[src/rtl/cpu_mem_bridge.sv]
// CPU load/store to pipelined Wishbone bridge: lane steering, split misaligned
// accesses into two beats, bus error and per-beat timeout reporting.
module cpu_mem_bridge #(
    parameter int unsigned ADDR_W         = 32,
    parameter int unsigned DATA_W         = 32,
    parameter int unsigned MISALIGN_SPLIT = 1,
    parameter int unsigned TIMEOUT        = 255
) (
    input  logic                  i_clk,
    input  logic                  i_reset_n,
    input  logic                  i_stb,
    input  logic                  i_we,
    input  logic [ADDR_W-1:0]     i_addr,
    input  logic [31:0]           i_wdata,
    input  logic [2:0]            i_size,
    output logic                  o_stall,
    output logic                  o_ack,
    output logic                  o_err,
    output logic [31:0]           o_rdata,
    output logic                  o_wb_cyc,
    output logic                  o_wb_stb,
    output logic                  o_wb_we,
    output logic [ADDR_W-1:0]     o_wb_addr,
    output logic [DATA_W-1:0]     o_wb_data,
    output logic [DATA_W/8-1:0]   o_wb_sel,
    input  logic [DATA_W-1:0]     i_wb_data,
    input  logic                  i_wb_ack,
    input  logic                  i_wb_stall,
    input  logic                  i_wb_err
);

    localparam int unsigned BYTES    = DATA_W / 8;
    localparam int unsigned OFFS     = $clog2(BYTES);
    localparam int unsigned WIDE_W   = 2 * DATA_W;
    localparam int unsigned SEL2_W   = 2 * BYTES;
    localparam int unsigned CNT_W    = (TIMEOUT > 1) ? $clog2(TIMEOUT + 1) : 1;
    localparam bit          TO_EN    = (TIMEOUT != 0);
    localparam bit          SPLIT_EN = (MISALIGN_SPLIT != 0);

    typedef enum logic [2:0] {
        ST_IDLE  = 3'd0,
        ST_REQ1  = 3'd1,
        ST_WAIT1 = 3'd2,
        ST_REQ2  = 3'd3,
        ST_WAIT2 = 3'd4
    } state_e;

    state_e              state_q;
    logic [OFFS-1:0]     off_q;
    logic [2:0]          size_q;
    logic                split_q;
    logic                we_q;
    logic [BYTES-1:0]    sel_hi_q;
    logic [DATA_W-1:0]   data_hi_q;
    logic [DATA_W-1:0]   rd_lo_q;
    logic [CNT_W-1:0]    cnt_q;
    logic                cyc_q;
    logic                stb_q;
    logic [ADDR_W-1:0]   wb_addr_q;
    logic [BYTES-1:0]    wb_sel_q;
    logic [DATA_W-1:0]   wb_data_q;
    logic                ack_q;
    logic                err_q;
    logic [31:0]         rdata_q;

    logic [OFFS-1:0]     req_off_d;
    logic [2:0]          req_nbytes_d;
    logic [3:0]          req_mask_d;
    logic                req_illegal_d;
    logic                req_split_d;
    logic [31:0]         req_wdata_d;
    logic [SEL2_W-1:0]   req_sel_d;
    logic [WIDE_W-1:0]   req_data_d;
    logic [WIDE_W-1:0]   rd_wide_d;
    logic [31:0]         rd_gather_d;
    logic [31:0]         rd_ext_d;
    logic                timeout_hit_d;

    // Decode a new request: byte count, legality, split and two-beat lane images.
    always_comb begin
        req_off_d     = i_addr[OFFS-1:0];
        req_nbytes_d  = 3'd1;
        req_mask_d    = 4'b0001;
        case (i_size[1:0])
            2'b01:   begin req_nbytes_d = 3'd2; req_mask_d = 4'b0011; end
            2'b10:   begin req_nbytes_d = 3'd4; req_mask_d = 4'b1111; end
            default: begin req_nbytes_d = 3'd1; req_mask_d = 4'b0001; end
        endcase
        req_illegal_d = (i_size[1:0] == 2'b11) || (i_size[2] && i_size[1]);
        req_split_d   = (32'(req_off_d) + 32'(req_nbytes_d)) > BYTES;
        req_wdata_d   = i_wdata & {{8{req_mask_d[3]}}, {8{req_mask_d[2]}},
                                   {8{req_mask_d[1]}}, {8{req_mask_d[0]}}};
        req_sel_d     = SEL2_W'(req_mask_d) << req_off_d;
        req_data_d    = WIDE_W'(req_wdata_d) << {req_off_d, 3'b000};
    end

    // Gather read lanes (beat 1 low, beat 2 high), realign and extend.
    always_comb begin
        if (state_q == ST_WAIT2) begin
            rd_wide_d = {i_wb_data, rd_lo_q};
        end else begin
            rd_wide_d = {DATA_W'(0), i_wb_data};
        end
        rd_gather_d = 32'(rd_wide_d >> {off_q, 3'b000});
        case (size_q)
            3'b000:  rd_ext_d = {{24{rd_gather_d[7]}}, rd_gather_d[7:0]};
            3'b001:  rd_ext_d = {{16{rd_gather_d[15]}}, rd_gather_d[15:0]};
            3'b100:  rd_ext_d = {24'd0, rd_gather_d[7:0]};
            3'b101:  rd_ext_d = {16'd0, rd_gather_d[15:0]};
            default: rd_ext_d = rd_gather_d;
        endcase
        timeout_hit_d = TO_EN && (cnt_q == CNT_W'(TIMEOUT - 1));
    end

    always_ff @(posedge i_clk or negedge i_reset_n) begin
        if (!i_reset_n) begin
            state_q   <= ST_IDLE;
            off_q     <= '0;
            size_q    <= '0;
            split_q   <= 1'b0;
            we_q      <= 1'b0;
            sel_hi_q  <= '0;
            data_hi_q <= '0;
            rd_lo_q   <= '0;
            cnt_q     <= '0;
            cyc_q     <= 1'b0;
            stb_q     <= 1'b0;
            wb_addr_q <= '0;
            wb_sel_q  <= '0;
            wb_data_q <= '0;
            ack_q     <= 1'b0;
            err_q     <= 1'b0;
            rdata_q   <= '0;
        end else begin
            ack_q <= 1'b0;
            err_q <= 1'b0;
            case (state_q)
                ST_IDLE: begin
                    if (i_stb) begin
                        off_q   <= req_off_d;
                        size_q  <= i_size;
                        split_q <= req_split_d;
                        we_q    <= i_we;
                        if (req_illegal_d || (req_split_d && !SPLIT_EN)) begin
                            err_q <= 1'b1;
                        end else begin
                            state_q   <= ST_REQ1;
                            cyc_q     <= 1'b1;
                            stb_q     <= 1'b1;
                            cnt_q     <= '0;
                            wb_addr_q <= i_addr >> OFFS;
                            wb_sel_q  <= req_sel_d[BYTES-1:0];
                            wb_data_q <= req_data_d[DATA_W-1:0];
                            sel_hi_q  <= req_sel_d[SEL2_W-1:BYTES];
                            data_hi_q <= req_data_d[WIDE_W-1:DATA_W];
                        end
                    end
                end
                ST_REQ1, ST_REQ2: begin
                    if (timeout_hit_d) begin
                        cyc_q   <= 1'b0;
                        stb_q   <= 1'b0;
                        err_q   <= 1'b1;
                        state_q <= ST_IDLE;
                    end else begin
                        cnt_q <= cnt_q + CNT_W'(1);
                        if (!i_wb_stall) begin
                            stb_q   <= 1'b0;
                            state_q <= (state_q == ST_REQ1) ? ST_WAIT1 : ST_WAIT2;
                        end
                    end
                end
                ST_WAIT1, ST_WAIT2: begin
                    // A response in the same cycle as the limit still counts.
                    if (i_wb_err) begin
                        cyc_q   <= 1'b0;
                        err_q   <= 1'b1;
                        state_q <= ST_IDLE;
                    end else if (i_wb_ack) begin
                        if (state_q == ST_WAIT1 && split_q) begin
                            rd_lo_q   <= i_wb_data;
                            stb_q     <= 1'b1;
                            cnt_q     <= '0;
                            wb_addr_q <= wb_addr_q + ADDR_W'(1);
                            wb_sel_q  <= sel_hi_q;
                            wb_data_q <= data_hi_q;
                            state_q   <= ST_REQ2;
                        end else begin
                            cyc_q   <= 1'b0;
                            ack_q   <= 1'b1;
                            state_q <= ST_IDLE;
                            if (!we_q) begin
                                rdata_q <= rd_ext_d;
                            end
                        end
                    end else if (timeout_hit_d) begin
                        cyc_q   <= 1'b0;
                        err_q   <= 1'b1;
                        state_q <= ST_IDLE;
                    end else begin
                        cnt_q <= cnt_q + CNT_W'(1);
                    end
                end
                default: begin
                    cyc_q   <= 1'b0;
                    stb_q   <= 1'b0;
                    state_q <= ST_IDLE;
                end
            endcase
        end
    end

    assign o_stall   = (state_q != ST_IDLE);
    assign o_ack     = ack_q;
    assign o_err     = err_q;
    assign o_rdata   = rdata_q;
    assign o_wb_cyc  = cyc_q;
    assign o_wb_stb  = stb_q;
    assign o_wb_we   = we_q;
    assign o_wb_addr = wb_addr_q;
    assign o_wb_sel  = wb_sel_q;
    assign o_wb_data = wb_data_q;

endmodule
[config.mk]
export PLATFORM = asap7
export DESIGN_NAME = cpu_mem_bridge
export DESIGN_NICKNAME = d
export VERILOG_FILES = /design/src/rtl/cpu_mem_bridge.sv
export SDC_FILE = /design/constraint.sdc
export NUM_CORES = 1
export LEC_CHECK = 0
export BUFFER_PORTS_ARGS = -buffer_cell BUFx3_ASAP7_75t_R
export CORE_ASPECT_RATIO = 0.7
export CORE_MARGIN = 3
export CORE_UTILIZATION = 32
export CORNER = TC
export DETAILED_ROUTE_END_ITERATION = 7
export SLEW_MARGIN = 20
export SYNTH_ARGS = -nofsm -noshare
export SYNTH_HDL_FRONTEND = slang
export SYNTH_SLANG_ARGS = --single-unit
[constraint.sdc]
# times in ps, capacitances in fF
create_clock -name i_clk -period 668 [get_ports i_clk]
set_clock_uncertainty 10 [all_clocks]
set_input_delay 0 -clock i_clk [delete_from_list [all_inputs] [get_ports i_clk]]
set_output_delay 0 -clock i_clk [all_outputs]
set_load 3 [all_outputs]
== Word level (Yosys, flattened, before mapping) ==
Index checks and enable logic that the tools add are counted.
Widths: inputs -> output; s select.
Operators by class
  add/subtract/negate cells: 3
  multiply operators: 0
  divide/modulo/power cells: 0
  $lt $le $gt $ge: 1
  equality and inequality tests: 20
  shift operators: 3
  multiplexer cells: 62
  bitwise operators: 5
  reduce and logical (&&, ||, !) cells: 19
Operator list (number)
  $mux 32: 10
  $pmux 32 s2: 2
  $pmux 32 s4: 1
  $mux 64: 1
  $shl 32x5->64: 1
  $shr 64x5->32: 1
  $mux 8: 6
  $add 32x1->32 const B: 1
  $and 32x32->32: 1
  $mux 3: 8
  $pmux 8 s3: 1
  $mux 1: 20
  $mux 4: 5
  $pmux 4 s2: 2
  $reduce_and 6->1: 2
  $ne 2x2->1 const B: 5
  $reduce_and 5->1: 2
  $eq 3x3->1 const B: 3
  $pmux 1 s3: 3
  $pmux 3 s3: 1
  $add 8x1->8 const B: 1
  $eq 8x8->1 const B: 1
  $ne 4x4->1 const B: 2
  $reduce_and 4->1: 2
  other kinds (19): 31
Word-level totals
  flip-flop bits (word level): 190
  latch bits: 0
  memory bits (writable): 0
  memory bits (read-only): 0
  input port bits: 106
  word-level logic and storage cells: 130
  memories: 0

== Longest topological paths before layout ==
Gate-level depths: netlist (run 1).
  depth after elaboration: 7
  depth in mapped cells: 9
  mapped depth without buffers: 6

== Least setup slack after synthesis (run 1) ==
OpenSTA, ideal clock, no wires.
  kind: flip-flop to flip-flop
  start point: reg wb_addr_q[1] (netlist: o_wb_addr[1])
  end point: reg wb_addr_q[25] (netlist: o_wb_addr[25])
  data arrival time: 333.7 ps
  data required time: 639.2 ps
  setup slack: 305.6 ps
  stages on the path, launching flop included: 9
  cell sequence: DFFASRHQNx1 OR5x1 BUFx6f OR4x1 BUFx6f OR4x1 OR4x1 XNOR2x1 AO21x2
Between the ends
  longest elaborated chain between the ends: 5
Ends and longest elaborated chain
  from (decl): RTL line 59  | logic [ADDR_W-1:0] wb_addr_q;
  from (signal assigned): RTL line 151  | wb_addr_q <= i_addr >> OFFS;
  from (signal assigned): RTL line 184  | wb_addr_q <= wb_addr_q + ADDR_W'(1);
  $add 32x1->32: RTL line 184
  $mux 32: RTL line 180  | if (state_q == ST_WAIT1 && split_q) begin
  $mux 32: RTL line 179  | end else if (i_wb_ack) begin
  $mux 32: RTL line 175  | if (i_wb_err) begin
  $pmux 32 s2: RTL line 137  | case (state_q)
No other way between the ends. The select of a mux whose other input is x is not followed.
A chain may end at the register's enable or synchronous reset.

== Worst setup path in the final report (run 1) ==
  start point: reg off_q[0]
  end point: reg rdata_q[29] (netlist: o_rdata[29])
Between the ends
  longest elaborated chain between the ends: 2
Ends and longest elaborated chain
  from (decl): RTL line 49  | logic [OFFS-1:0] off_q;
  from (signal assigned): RTL line 140  | off_q <= req_off_d;
  $shr 64x5->32: RTL line 104  | rd_gather_d = 32'(rd_wide_d >> {off_q, 3'b000});
  $pmux 32 s4: RTL line 105  | case (size_q)
  to (signal assigned): RTL line 193  | rdata_q <= rd_ext_d;
  to (decl): RTL line 64  | logic [31:0] rdata_q;
No other way between the ends.

==> results.txt, run 1 <==
----------------------------------------------------
[Worst setup path]
  Worst setup path startpoint ... off_q[0]$_DFFE_PN0P_
  Slowest Stage Delay on Critical Path ... 111 ps
  Required time at the worst-slack endpoint ... 729 ps
  Sum of buffers and inverters on the critical path ... 2
  Launch instance of the worst register-to-register path ... off_q[0]$_DFFE_PN0P_
  Worst-path cell with the longest stage delay ... INVx1_ASAP7_75t_R
  Critical path launch point type ... flop
  Worst-path fanout max ... 53
  Delay-heaviest family, CP ... compound AO/OA/AOI/OAI gates
  Worst R2R Setup Slack ... 134 ps
  Cells along the critical path ... BUFx3, INVx1, OA211x2, OR5x1, AO21x1, AO21x1, OA22x2
  Data arrival time of the worst path ... 595 ps
  Worst-case reg-to-reg path depth ... 7
  Cell occurring most often along the worst timing path ... AO21x1_ASAP7_75t_R
  Classification of the worst setup path ... reg -> reg
  Crit path capture type ... flop
  RR Endpoint ... o_rdata[29]$_DFFE_PN0P_

[GRT]
  M3 Resource Use GR ... 13.8%
  Vias in the first global route ... 13299
  Pin count of the biggest net entering global routing ... 136
  Top Usage Layer GRT ... M2
  M2 routing resource usage after global routing ... 17.8%
  Total congestion overflow after global routing ... 0
  Wire length of the first global-routing pass ... 7860 um
  GRT Util Overall ... 7.69%
  M4 demand-to-capacity share in global routing ... 3.04%

[Yosys]
  FFs w/ async S/R, synth ... 100%
  Post-synthesis register bit count ... 181
  Cell taking the most area after synthesis ... DFFASRHQNx1_ASAP7_75t_R
  Most frequent cell after synthesis ... INVx1_ASAP7_75t_R
  Synthesized instance count ... 1206
  Share of synthesized area occupied by flip-flops and latches ... 42.3%
  Number of library cell types mapped by synthesis ... 40
  Average cell area after synthesis ... 0.135 sq um
  Post-synth top area share ... 42.3%
  Netlist area before placement ... 162 sq um
  Top area cells in the synthesized netlist ... DFFASRHQNx1_ASAP7_75t_R, AO21x1_ASAP7_75t_R, OA21x2_ASAP7_75t_R, INVx1_ASAP7_75t_R, BUFx2_ASAP7_75t_R
  Total of warnings raised by yosys ... 1
  Leading register cell type out of synthesis ... DFFASRHQNx1_ASAP7_75t_R
  Commonest cells in the netlist ... INVx1_ASAP7_75t_R, DFFASRHQNx1_ASAP7_75t_R, AO21x1_ASAP7_75t_R

[Floorplan]
  Effective utilization at floorplan ... 32.9%
  Standard-cell row count ... 68
  Die area ... 818 sq um
  DIE WIDTH ... 32.9 um
  Die height ... 24.8 um
  Count of pins on the block boundary ... 212
  Core Box Area ... 493 sq um

[Final layout]
  Fraction of final layout cells with drive strength greater than 1 ... 47.4%
  Post-layout nets ... 2088
  Area grow syn2layout ... 41.4%
  Sequential cell area ... 68.6 sq um
  Combined area of the multi-input logic cells ... 78.7 sq um
  Number of fill cells ... 2531
  Final antenna diode count ... 0
  Design Area, Final ... 229 sq um

[Timing]
  Max-slew violation count ... 0
  Tightest slew margin relative to the limit ... 33.1%
  Fraction of the cycle the final worst path needs ... 79.9%
  Transition time of the tightest slew-check pin ... 214 ps
  Fmax achieved ... 1.87 GHz
  Hold violation total from the final report ... 0
  Clock period minus final worst setup slack ... 534 ps
  RSZ-0062 raised after global routing ... false
  Final-layout setup total negative slack ... 0 ps
  Endpoints failing setup ... 0

[Worst hold path]
  Worst hold path type ... in -> reg
  Worst hold start ... i_addr[1]
  Cells on Worst Hold Path ... 6
  Hold endpoint ... o_wb_data[30]$_DFFE_PN0P_

[CTS]
  CTS Sinks ... 181
  TritonCTS Buffers ... 17
  Clk buf depth ... 2
  Clock latency on the worst-skew pair ... 83 ps
  CTS Root Cell ... BUFx8_ASAP7_75t_R
  Maximum level of the CTS H-tree ... 4
  Clock tree from TritonCTS ... done
  Clock transition at the registers of the reported paths ... 15 ps

[Pwr]
  Leakage component of the power ... 175 nW
  Power per cell area ... 9170 nW/um^2
  Clock power frac ... 16.2%
  Gate power share ... 55.5%
  Switching power share of the total ... 40.2%
  Maximum vdd ir drop ... 0.00340 V
  Internal cell power ... 1.26 mW
  Overall power ... 2.10 mW
  NetSw ... 0.845 mW
  Register share of total power ... 28.2%

[Outcome]
  Run status ... complete, no violations

[Detailed routing]
  Average detailed-routed wire length per instance ... 2.55 um
  Antenna Nets Post-Route ... 0
  Number of search-and-repair iterations in the first detailed-routing pass ... 4
  Count of routing violations after the opening detailed-route iteration ... 441
  DRC violations left ... 0
  Aggregate routed wire length ... 5520 um
  Vias/cell ... 7.17
  DR vias ... 15530

[Placement]
  Placed Instance Area ... 188 sq um
  Gp weighted congestion ... 0.575
  IO Port Bufs ... 211
  Total half-perimeter wirelength after legalization and detailed placement ... 3900 um

[Flow run]
  Maxcap violations ... 0

----------------------------------------------------
-- worst max-delay path by stage --
stage / cells after the start / to / slack (ps)
6_report: 7 / o_rdata[29]$_DFFE_PN0P_ / 134
2_1_floorplan: 8 / o_wb_addr[25]$_DFFE_PN0P_ / 306
4_1_cts: 7 / o_rdata[25]$_DFFE_PN0P_ / 148
5_1_grt: 7 / o_rdata[19]$_DFFE_PN0P_ / 116
3_5_place_dp: 7 / o_rdata[18]$_DFFE_PN0P_ / 154
3_3_place_gp: 7 / o_rdata[29]$_DFFE_PN0P_ / 155
-- registers in the layout, summed over array words and instances, names as in the netlist, 2 cells and up --
name / flops
o_wb_sel: 4
sel_hi_q: 3
data_hi_q: 24
o_wb_data: 32
o_rdata: 32
cnt_q: 8
size_q: 3
rd_lo_q: 32
state_q: 3
o_wb_addr: 32
off_q: 2
-- layout make-up --
type	count	share of cell area (%)
Clock inverter	15	1.18
Tie cell	181	3.45
Clock buffer	17	2.31
Timing Repair Buffer	668	23.2
Inverter	184	3.51
Multi-Input combinational cell	749	34.3
Tap cell	171	2.17
Sequential cell	181	29.9
-- stage by stage --
step                      worst slack [ps]  instances  utilization, %  hold slack (ps)
after CTS                              148       2069            44.9            -47.0
after global placement                 155       1691            38.2             3.83
after floorplan                        306       1386               -            -31.2
final                                  134       2166            46.6             1.23
after global routing                   116       2166            46.6          -0.0945
after detailed placement               154       1691            38.2             3.20
-- cell usage in the layout, fill, tap and decap left out, types with 2 or more instances in the layout --
cell type	instances
TIEHIx1_ASAP7_75t_R	181
INVx1_ASAP7_75t_R	184
CKINVDCx6p67_ASAP7_75t_R	3
AOI22x1_ASAP7_75t_R	5
AND2x2_ASAP7_75t_R	53
XNOR2x2_ASAP7_75t_R	3
OA21x2_ASAP7_75t_R	99
BUFx6f_ASAP7_75t_R	3
OR2x2_ASAP7_75t_R	14
AND3x1_ASAP7_75t_R	37
INVx5_ASAP7_75t_R	5
OR4x1_ASAP7_75t_R	16
NOR3x1_ASAP7_75t_R	9
AO32x1_ASAP7_75t_R	37
INVx4_ASAP7_75t_R	2
BUFx16f_ASAP7_75t_R	18
OA211x2_ASAP7_75t_R	51
AO221x1_ASAP7_75t_R	39
BUFx3_ASAP7_75t_R	220
DFFASRHQNx1_ASAP7_75t_R	181
OA222x2_ASAP7_75t_R	2
OA22x2_ASAP7_75t_R	16
NOR2x1_ASAP7_75t_R	16
OR5x1_ASAP7_75t_R	8
AND4x1_ASAP7_75t_R	12
OR3x1_ASAP7_75t_R	54
AOI21x1_ASAP7_75t_R	30
AO21x1_ASAP7_75t_R	135
OAI22x1_ASAP7_75t_R	20
OAI21x1_ASAP7_75t_R	29
XOR2x2_ASAP7_75t_R	3
NAND2x1_ASAP7_75t_R	49
AOI211x1_ASAP7_75t_R	4
BUFx2_ASAP7_75t_R	440
-- logic make-up (layout without fill, tap and decap cells) --
kind of cell	after synthesis	count (layout)	share of synthesized area (%)
XOR/XNOR	7	7	0.701
AO/OA/AOI/OAI	471	471	32.3
buffers and inverters	275	884	9.21
flip-flops	181	181	42.3
other	1	181	0.0270
AND/OR/NAND/NOR	271	271	15.5
-- power groups by stage --
stage	Sequential (mW)	Combinational [mW]	Clock, mW
floorplan	0.583	0.798	0
global placement	0.598	1.04	0
detailed placement	0.600	1.04	0
CTS	0.594	1.15	0.345
global route	0.602	1.22	0.356
finish	0.594	1.17	0.342
-- worst min-delay path, stage by stage --
cell                 delay (ps)
BUFx2_ASAP7_75t_R            14
BUFx2_ASAP7_75t_R            17
BUFx3_ASAP7_75t_R            34
NOR3x1_ASAP7_75t_R           19
AOI21x1_ASAP7_75t_R          11
OAI22x1_ASAP7_75t_R           9
-- per-layer routing --
| layer | up-vias | wire length, um |
|---|---|---|
| M7 | - | 0 |
| M6 | 0 | 0 |
| M5 | 8 | 374 |
| M4 | 246 | 731 |
| M3 | 1250 | 2410 |
| M2 | 8387 | 2000 |
| M1 | 5639 | - |
-- timing repair --
action	4_1_cts	5_1_grt
setup buffers	0	0
hold buffers	346	94
gates resized for setup	0	0
hold endpoints to repair	235	98
No activity file was read; power rests on OpenSTA's default activity.
==> inputs of run 2 (changes only) <==
--- a/config.mk
+++ b/config.mk
@@ -5,6 +5,7 @@
 export SDC_FILE = /design/constraint.sdc
 export NUM_CORES = 1
 export LEC_CHECK = 0
+export ABC_AREA = 1
 export BUFFER_PORTS_ARGS = -buffer_cell BUFx3_ASAP7_75t_R
 export CORE_ASPECT_RATIO = 0.7
 export CORE_MARGIN = 3
==> constraint.sdc (replaced) <==
# times in ps, capacitances in fF
create_clock -name i_clk -period 430 [get_ports i_clk]
set_clock_uncertainty 10 [all_clocks]
set_input_delay 0 -clock i_clk [delete_from_list [all_inputs] [get_ports i_clk]]
set_output_delay 0 -clock i_clk [all_outputs]
set_load 3 [all_outputs]
==> run 2 against run 1 <==
Net effect: cell count grew 11%; via count grew 2.7%; register-to-register slack worse by 110 ps; worst hold slack better by 0.79 ps; combinational power increased by 72%; flip-flop and latch count is the same; sequential power up 56%; area after synthesis is 7.9% higher; utilization shrank 0.44 points.
==> results.txt, run 2 <==
----------------------------------------------------
[Yosys]
  Post-synthesis register bit count ... 181 (unchanged)
  Netlist area before placement ... 175 sq um (+7.9%)
  Total of warnings raised by yosys ... 1 (unchanged)
  Number of library cell types mapped by synthesis ... 35 (-13%)
  Cell taking the most area after synthesis ... DFFASRHQNx1_ASAP7_75t_R
  Average cell area after synthesis ... 0.127 sq um (-5.3%)
  FFs w/ async S/R, synth ... 100% (unchanged)
  Most frequent cell after synthesis ... INVx1_ASAP7_75t_R
  Leading register cell type out of synthesis ... DFFASRHQNx1_ASAP7_75t_R
  Share of synthesized area occupied by flip-flops and latches ... 39.2% (-3.1 points)
  Commonest cells in the netlist ... INVx1_ASAP7_75t_R, DFFASRHQNx1_ASAP7_75t_R, NOR2x1_ASAP7_75t_R
  Synthesized instance count ... 1374 (+14%)
  Post-synth top area share ... 39.2% (-3.1 points)
  Top area cells in the synthesized netlist ... DFFASRHQNx1_ASAP7_75t_R, NOR2x1_ASAP7_75t_R, AO21x1_ASAP7_75t_R, NAND2x1_ASAP7_75t_R, AOI21x1_ASAP7_75t_R

[Final layout]
  Area grow syn2layout ... 41.0%
  Final antenna diode count ... 0 (unchanged)
  Design Area, Final ... 247 sq um (+7.6%)
  Post-layout nets ... 2312 (+11%)
  Leading cell type in the layout, fill and taps excluded ... BUFx2_ASAP7_75t_R
  Fraction of final layout cells with drive strength greater than 1 ... 40.0% (-7.4 points)
  Leading cell types in the layout, fill and taps excluded ... BUFx2_ASAP7_75t_R, BUFx3_ASAP7_75t_R, INVx1_ASAP7_75t_R
  Post-route core utilization ... 46.1% (-0.44 points)

[GRT]
  Total congestion overflow after global routing ... 0 (unchanged)
  GRT Util Overall ... 7.44% (-0.26 points)
  Wire length of the first global-routing pass ... 8090 um (+2.8%)
  Pin count of the biggest net entering global routing ... 86 (-37%)
  Vias in the first global route ... 14363 (+8.0%)

[Floorplan]
  Die height ... 25.6 um (+2.9%)
  Count of pins on the block boundary ... 212 (unchanged)
  Die area ... 868 sq um (+6.2%)
  Standard-cell row count ... 71 (+4.4%)
  Effective utilization at floorplan ... 32.7% (-0.22 points)
  DIE WIDTH ... 34.0 um (+3.2%)
  Core Box Area ... 535 sq um (+8.6%)

[Detailed routing]
  M4 layer wire length in the routed design ... 698 um (-4.5%)
  Count of routing violations after the opening detailed-route iteration ... 300 (-32%)
  Vias/cell ... 6.65 (-7.2%)
  Antenna Nets Post-Route ... 0 (unchanged)
  Total routed wire length on the M2 layer ... 1880 um (-5.8%)
  Average detailed-routed wire length per instance ... 2.30 um (-9.8%)
  Number of search-and-repair iterations in the first detailed-routing pass ... 4 (unchanged)
  DR vias ... 15943 (+2.7%)
  Aggregate routed wire length ... 5510 um (-0.16%)
  DRC violations left ... 0 (unchanged)
  Routed wl M3 ... 2680 um (+11%)

[Worst setup path]
  Crit path capture type ... flop
  Worst R2R Setup Slack ... 20 ps (-114 ps)
  Critical path launch point type ... flop
  Worst-case reg-to-reg path depth ... 9 (+2)
  Data arrival time of the worst path ... 461 ps (-133 ps)
  Launch instance of the worst register-to-register path ... state_q[0]$_DFFE_PN0P_
  Worst setup path startpoint ... state_q[0]$_DFFE_PN0P_
  Required time at the worst-slack endpoint ... 482 ps (-248 ps)
  RR Endpoint ... o_wb_data[20]$_DFFE_PN0P_
  Classification of the worst setup path ... reg -> reg
  Worst-path fanout max ... 68 (+28%)
  Critical path destination ... o_wb_data[20]$_DFFE_PN0P_

[CTS]
  TritonCTS Buffers ... 17 (unchanged)
  Clock latency on the worst-skew pair ... 84 ps (about the same)
  Maximum level of the CTS H-tree ... 4 (unchanged)
  CTS Root Cell ... BUFx8_ASAP7_75t_R
  Clock tree from TritonCTS ... done
  CTS Sinks ... 181 (unchanged)
  Clock transition at the registers of the reported paths ... 17 ps (+2 ps)
  Clk buf depth ... 2 (unchanged)

[Timing]
  Tightest slew margin relative to the limit ... 29.9% (-3.3 points)
  Final-layout setup total negative slack ... 0 ps (unchanged)
  Fraction of the cycle the final worst path needs ... 95.3% (+15 points)
  Endpoints failing setup ... 0 (unchanged)
  Transition time of the tightest slew-check pin ... 224 ps (+10.5 ps)
  RSZ-0062 raised after global routing ... false
  Fmax achieved ... 2.44 GHz (+30%)
  Clock period minus final worst setup slack ... 410 ps (-124 ps)
  Hold violation total from the final report ... 0 (unchanged)
  Max-slew violation count ... 0 (unchanged)

[Placement]
  IO Port Bufs ... 211 (unchanged)
  Placed Instance Area ... 203 sq um (+7.9%)
  Total half-perimeter wirelength after legalization and detailed placement ... 3830 um (-1.5%)
  Gp weighted congestion ... 0.563 (-2.1%)

[Pwr]
  Power per cell area ... 14100 nW/um^2 (+54%)
  Maximum vdd ir drop ... 0.00738 V (+120%)
  Leakage component of the power ... 183 nW (+4.5%)
  Overall power ... 3.49 mW (+66%)

[Flow run]
  Maxcap violations ... 0 (unchanged)

[Outcome]
  Run status ... complete, no violations

[Worst hold path]
  Worst hold path type ... in -> reg

----------------------------------------------------
## run 2: cell count changes after synthesis, sizes merged, moves of 23 or more
cell | previous run | this run
OR3 | 54 | 10
AO221 | 39 | 6
OA21 | 99 | 34
AO21 | 136 | 159
NOR2 | 16 | 168
AOI21 | 30 | 78
OA211 | 51 | 5
AOI22 | 5 | 31
OAI21 | 29 | 63
NAND2 | 50 | 159
## run 2: stage by stage
step / cells / hold WS [ps] / setup WS [ps]
global route: 2397 / -1.04 / 0.319
detailed placement: 1884 / 13.4 / 21.3
finish: 2397 / 2.03 / 20.1
CTS: 2300 / -41.1 / 5.88
floorplan: 1554 / -31.2 / 91.8
global placement: 1884 / 13.5 / 25.3
## run 2: worst min path at each step
stage / from / to / slack (ps) / cells past startpoint
5_1_grt: i_wdata[29] / data_hi_q[21]$_DFFE_PN0P_ / -1 / 6
3_5_place_dp: i_addr[27] / o_wb_addr[25]$_DFFE_PN0P_ / 13 / 3
4_1_cts: i_addr[30] / o_wb_addr[28]$_DFFE_PN0P_ / -41 / 4
2_1_floorplan: i_reset_n / cnt_q[0]$_DFFE_PN0P_ / -31 / 0
3_3_place_gp: i_addr[19] / o_wb_addr[17]$_DFFE_PN0P_ / 13 / 3
6_report: i_wdata[29] / data_hi_q[21]$_DFFE_PN0P_ / 2 / 6
## run 2: critical path, cell delays in order, from the launching register on
cell and delay (ps):
DFFASRHQNx1_ASAP7_75t_R 83, NAND2x2_ASAP7_75t_R 43, NOR2x2_ASAP7_75t_R 29, AND3x1_ASAP7_75t_R 31, NOR2x2_ASAP7_75t_R 15, BUFx10_ASAP7_75t_R 35, AOI211x1_ASAP7_75t_R 27, BUFx2_ASAP7_75t_R 27
AOI22x1_ASAP7_75t_R 13, BUFx2_ASAP7_75t_R 25
## run 2: cells by family (layout without fill, tap and decap cells)
family	count (synthesis)	in the layout	share of synthesized area [%]
flops	181	181	39.2
other cells	1	181	0.0250
compound gates	443	443	27.6
xor+xnor	11	11	1.01
buf+inv	286	951	8.81
simple gates	452	452	23.4
## run 2: repair_timing
action	4_1_cts	5_1_grt
setup buffers	0	0
setup endpoints to repair	0	21
hold endpoints to repair	241	79
hold buffers	384	97
## run 2: final cells by class
| class | count | area (sq um) |
|---|---|---|
| Clock buffer | 21 | 6.04 |
| Clock inverter | 11 | 2.51 |
| Fill cell | 2781 | 288 |
| Inverter | 203 | 8.94 |
| Multi-Input combinational cell | 906 | 91.0 |
| Sequential cell | 181 | 68.6 |
| Tap cell | 178 | 5.19 |
| Tie cell | 181 | 7.92 |
| Timing Repair Buffer | 716 | 56.6 |
## run 2: per-layer routing
layer  vias up  GRT usage [%]  part of all wire [%]
M2        8761           15.3                    34
M4         166           3.61                    13
M7           -              0                     0
M3        1023           15.1                    49
M1        5991              -                     -
M6           0              0                     0
M5           2           2.22                   4.6
## run 2: power breakdown
| part | leakage, nW | switching, mW | internal, mW |
|---|---|---|---|
| combinational | 141 | 1.11 | 0.897 |
| sequential | 30.7 | 0.140 | 0.786 |
| clock | 11.0 | 0.242 | 0.314 |
| total | 183 | 1.49 | 2.00 |
==> inputs of run 3 (changes only) <==
--- a/config.mk
+++ b/config.mk
@@ -11,7 +11,9 @@
 export CORE_MARGIN = 3
 export CORE_UTILIZATION = 32
 export CORNER = TC
+export CTS_CLUSTER_SIZE = 24
 export DETAILED_ROUTE_END_ITERATION = 7
+export SETUP_SLACK_MARGIN = 30.0
 export SLEW_MARGIN = 20
 export SYNTH_ARGS = -nofsm -noshare
 export SYNTH_HDL_FRONTEND = slang
==> run 3 against run 2 <==
Net effect: worst hold slack improved by 0.27 ps; fmax increased by 5.6%; via count increased by 0.34%; non-clock buffer count decreased by 1; routed wire length increased by 0.24%; sequential power about the same.
==> results.txt, run 3 (same netlist as run 2, synthesis figures left out) <==
----------------------------------------------------
[Worst setup path]
  Crit path capture type ... flop
  Worst-path fanout max ... 46 (-32%)
  Data arrival time of the worst path ... 440 ps (-22 ps)
  Worst-path cell with the longest stage delay ... DFFASRHQNx1_ASAP7_75t_R
  Slowest Stage Delay on Critical Path ... 80 ps (-3 ps)
  Required time at the worst-slack endpoint ... 482 ps (about the same)
  Cells along the critical path ... BUFx3, INVx3, NOR2x2, AND3x2, BUFx8, INVx2, BUFx6f, AOI22x1, BUFx2
  Classification of the worst setup path ... reg -> reg
  Worst R2R Setup Slack ... 42 ps (+22 ps)
  Critical path launch point type ... flop

[Timing]
  RSZ-0062 raised after global routing ... false
  Max-slew violation count ... 0 (unchanged)
  Endpoints failing setup ... 0 (unchanged)
  Fmax achieved ... 2.58 GHz (+5.6%)
  Transition time of the tightest slew-check pin ... 228 ps (+3.21 ps)
  Fraction of the cycle the final worst path needs ... 90.2% (-5.1 points)
  Final-layout setup total negative slack ... 0 ps (unchanged)
  Tightest slew margin relative to the limit ... 28.9% (-1.0 points)
  Hold violation total from the final report ... 0 (unchanged)
  Clock period minus final worst setup slack ... 388 ps (-21.8 ps)

[Floorplan]
  Effective utilization at floorplan ... 32.7% (unchanged)
  Core Box Area ... 535 sq um (unchanged)
  DIE WIDTH ... 34.0 um (unchanged)
  Die area ... 868 sq um (unchanged)
  Standard-cell row count ... 71 (unchanged)
  Count of pins on the block boundary ... 212 (unchanged)
  Die height ... 25.6 um (unchanged)

[Detailed routing]
  Antenna Nets Post-Route ... 0 (unchanged)
  Aggregate routed wire length ... 5520 um (+0.24%)
  DR vias ... 15997 (+0.34%)
  Average detailed-routed wire length per instance ... 2.31 um (+0.28%)
  Vias/cell ... 6.68 (+0.38%)
  DRC violations left ... 0 (unchanged)
  Number of search-and-repair iterations in the first detailed-routing pass ... 4 (unchanged)
  Count of routing violations after the opening detailed-route iteration ... 309 (+3.0%)

[GRT]
  Total congestion overflow after global routing ... 0 (unchanged)
  Pin count of the biggest net entering global routing ... 86 (unchanged)
  GRT Util Overall ... 7.44% (about the same)
  Vias in the first global route ... 14377 (+0.097%)
  Wire length of the first global-routing pass ... 8090 um (about the same)

[Placement]
  IO Port Bufs ... 211 (unchanged)
  Total half-perimeter wirelength after legalization and detailed placement ... 3830 um (unchanged)
  Gp weighted congestion ... 0.563 (unchanged)
  Placed Instance Area ... 203 sq um (unchanged)

[Pwr]
  Maximum vdd ir drop ... 0.00740 V (+0.36%)
  Leakage component of the power ... 184 nW (+0.44%)
  Power per cell area ... 14200 nW/um^2 (about the same)

[Final layout]
  Leading cell type in the layout, fill and taps excluded ... BUFx2_ASAP7_75t_R
  Design Area, Final ... 247 sq um (+0.11%)
  Post-layout nets ... 2311 (-0.043%)
  Fraction of final layout cells with drive strength greater than 1 ... 40.0% (+0.063 points)
  Leading cell types in the layout, fill and taps excluded ... BUFx2_ASAP7_75t_R, BUFx3_ASAP7_75t_R, INVx1_ASAP7_75t_R
  Final antenna diode count ... 0 (unchanged)
  Area grow syn2layout ... 41.1%

[CTS]
  Maximum level of the CTS H-tree ... 4 (unchanged)
  Clock latency on the worst-skew pair ... 84 ps (about the same)
  Clock transition at the registers of the reported paths ... 17 ps (about the same)
  Clk buf depth ... 2 (unchanged)
  Clock tree from TritonCTS ... done
  CTS Root Cell ... BUFx8_ASAP7_75t_R
  CTS Sinks ... 181 (unchanged)
  TritonCTS Buffers ... 17 (unchanged)

[Worst hold path]
  Worst hold path type ... in -> reg

[Outcome]
  Run status ... complete, no violations

[Flow run]
  Maxcap violations ... 0 (unchanged)

----------------------------------------------------
## run 3: final timing paths
check / from / cells past startpoint / endpoint
setup reg to reg: state_q[2]$_DFFE_PN0P_ / 9 / data_hi_q[1]$_DFFE_PN0P_
min in group asynchronous: i_reset_n / 6 / data_hi_q[21]$_DFFE_PN0P_
hold reg to reg: o_wb_stb$_DFFE_PN0P_ / 1 / o_wb_stb$_DFFE_PN0P_
setup / recovery: state_q[2]$_DFFE_PN0P_ / 9 / data_hi_q[1]$_DFFE_PN0P_
hold / removal: i_wdata[29] / 6 / data_hi_q[21]$_DFFE_PN0P_
max in group asynchronous: i_reset_n / 6 / o_wb_addr[19]$_DFFE_PN0P_
## run 3: report_power, final
part / switching [mW] / leakage [nW] / internal, mW
Sequential: 0.139 / 30.7 / 0.786
Clock: 0.242 / 11.0 / 0.314
Combinational: 1.11 / 142 / 0.900
## run 3: metal layers
metal  global-route usage, %  share of wire, %  wire, um
M2                      15.4                34      1890
M3                      15.1                49      2700
M4                      3.57                13       697
M5                      2.18               4.5       246
M6                         0                 0         0
M7                         0                 0         0
## run 3: through the flow
stage / hold slack [ps] / power, mW / util (%) / std cells / setup WS [ps]
after floorplan: -31.2 / 2.29 / - / 1554 / 91.8
after global placement: 13.5 / 2.71 / 37.9 / 1884 / 25.3
after detailed placement: 13.4 / 2.72 / 37.9 / 1884 / 21.3
after CTS: -44.3 / 3.48 / 44.8 / 2300 / 34.5
after global routing: -0.401 / 3.64 / 46.2 / 2396 / 29.1
final: 2.29 / 3.50 / 46.2 / 2396 / 42.0
## run 3: area by class of cell
type                       instances  area (sq um)
clock buffer                      21          6.04
clock inverter                    11          2.51
fill                            2806           288
inverter                         203          8.95
multi-input combinational        906          91.0
sequential                       181          68.6
tap                              178          5.19
tie                              181          7.92
timing repair buffer             715          56.8
## run 3: repair_timing
action	4_1_cts	5_1_grt
setup buffers	0	7
hold buffers	384	89
endpoints found under the setup margin	22	48
pin swaps	0	4
endpoints found under the hold margin	241	71
## run 3: worst max-delay path, delay by kind of cell, from the launching register on
| kind | cells | cell delay, ps |
|---|---|---|
| AO/OA/AOI/OAI | 1 | 21 |
| buffers and inverters | 6 | 179 |
| flip-flops | 1 | 80 |
| AND/OR/NAND/NOR | 2 | 58 |
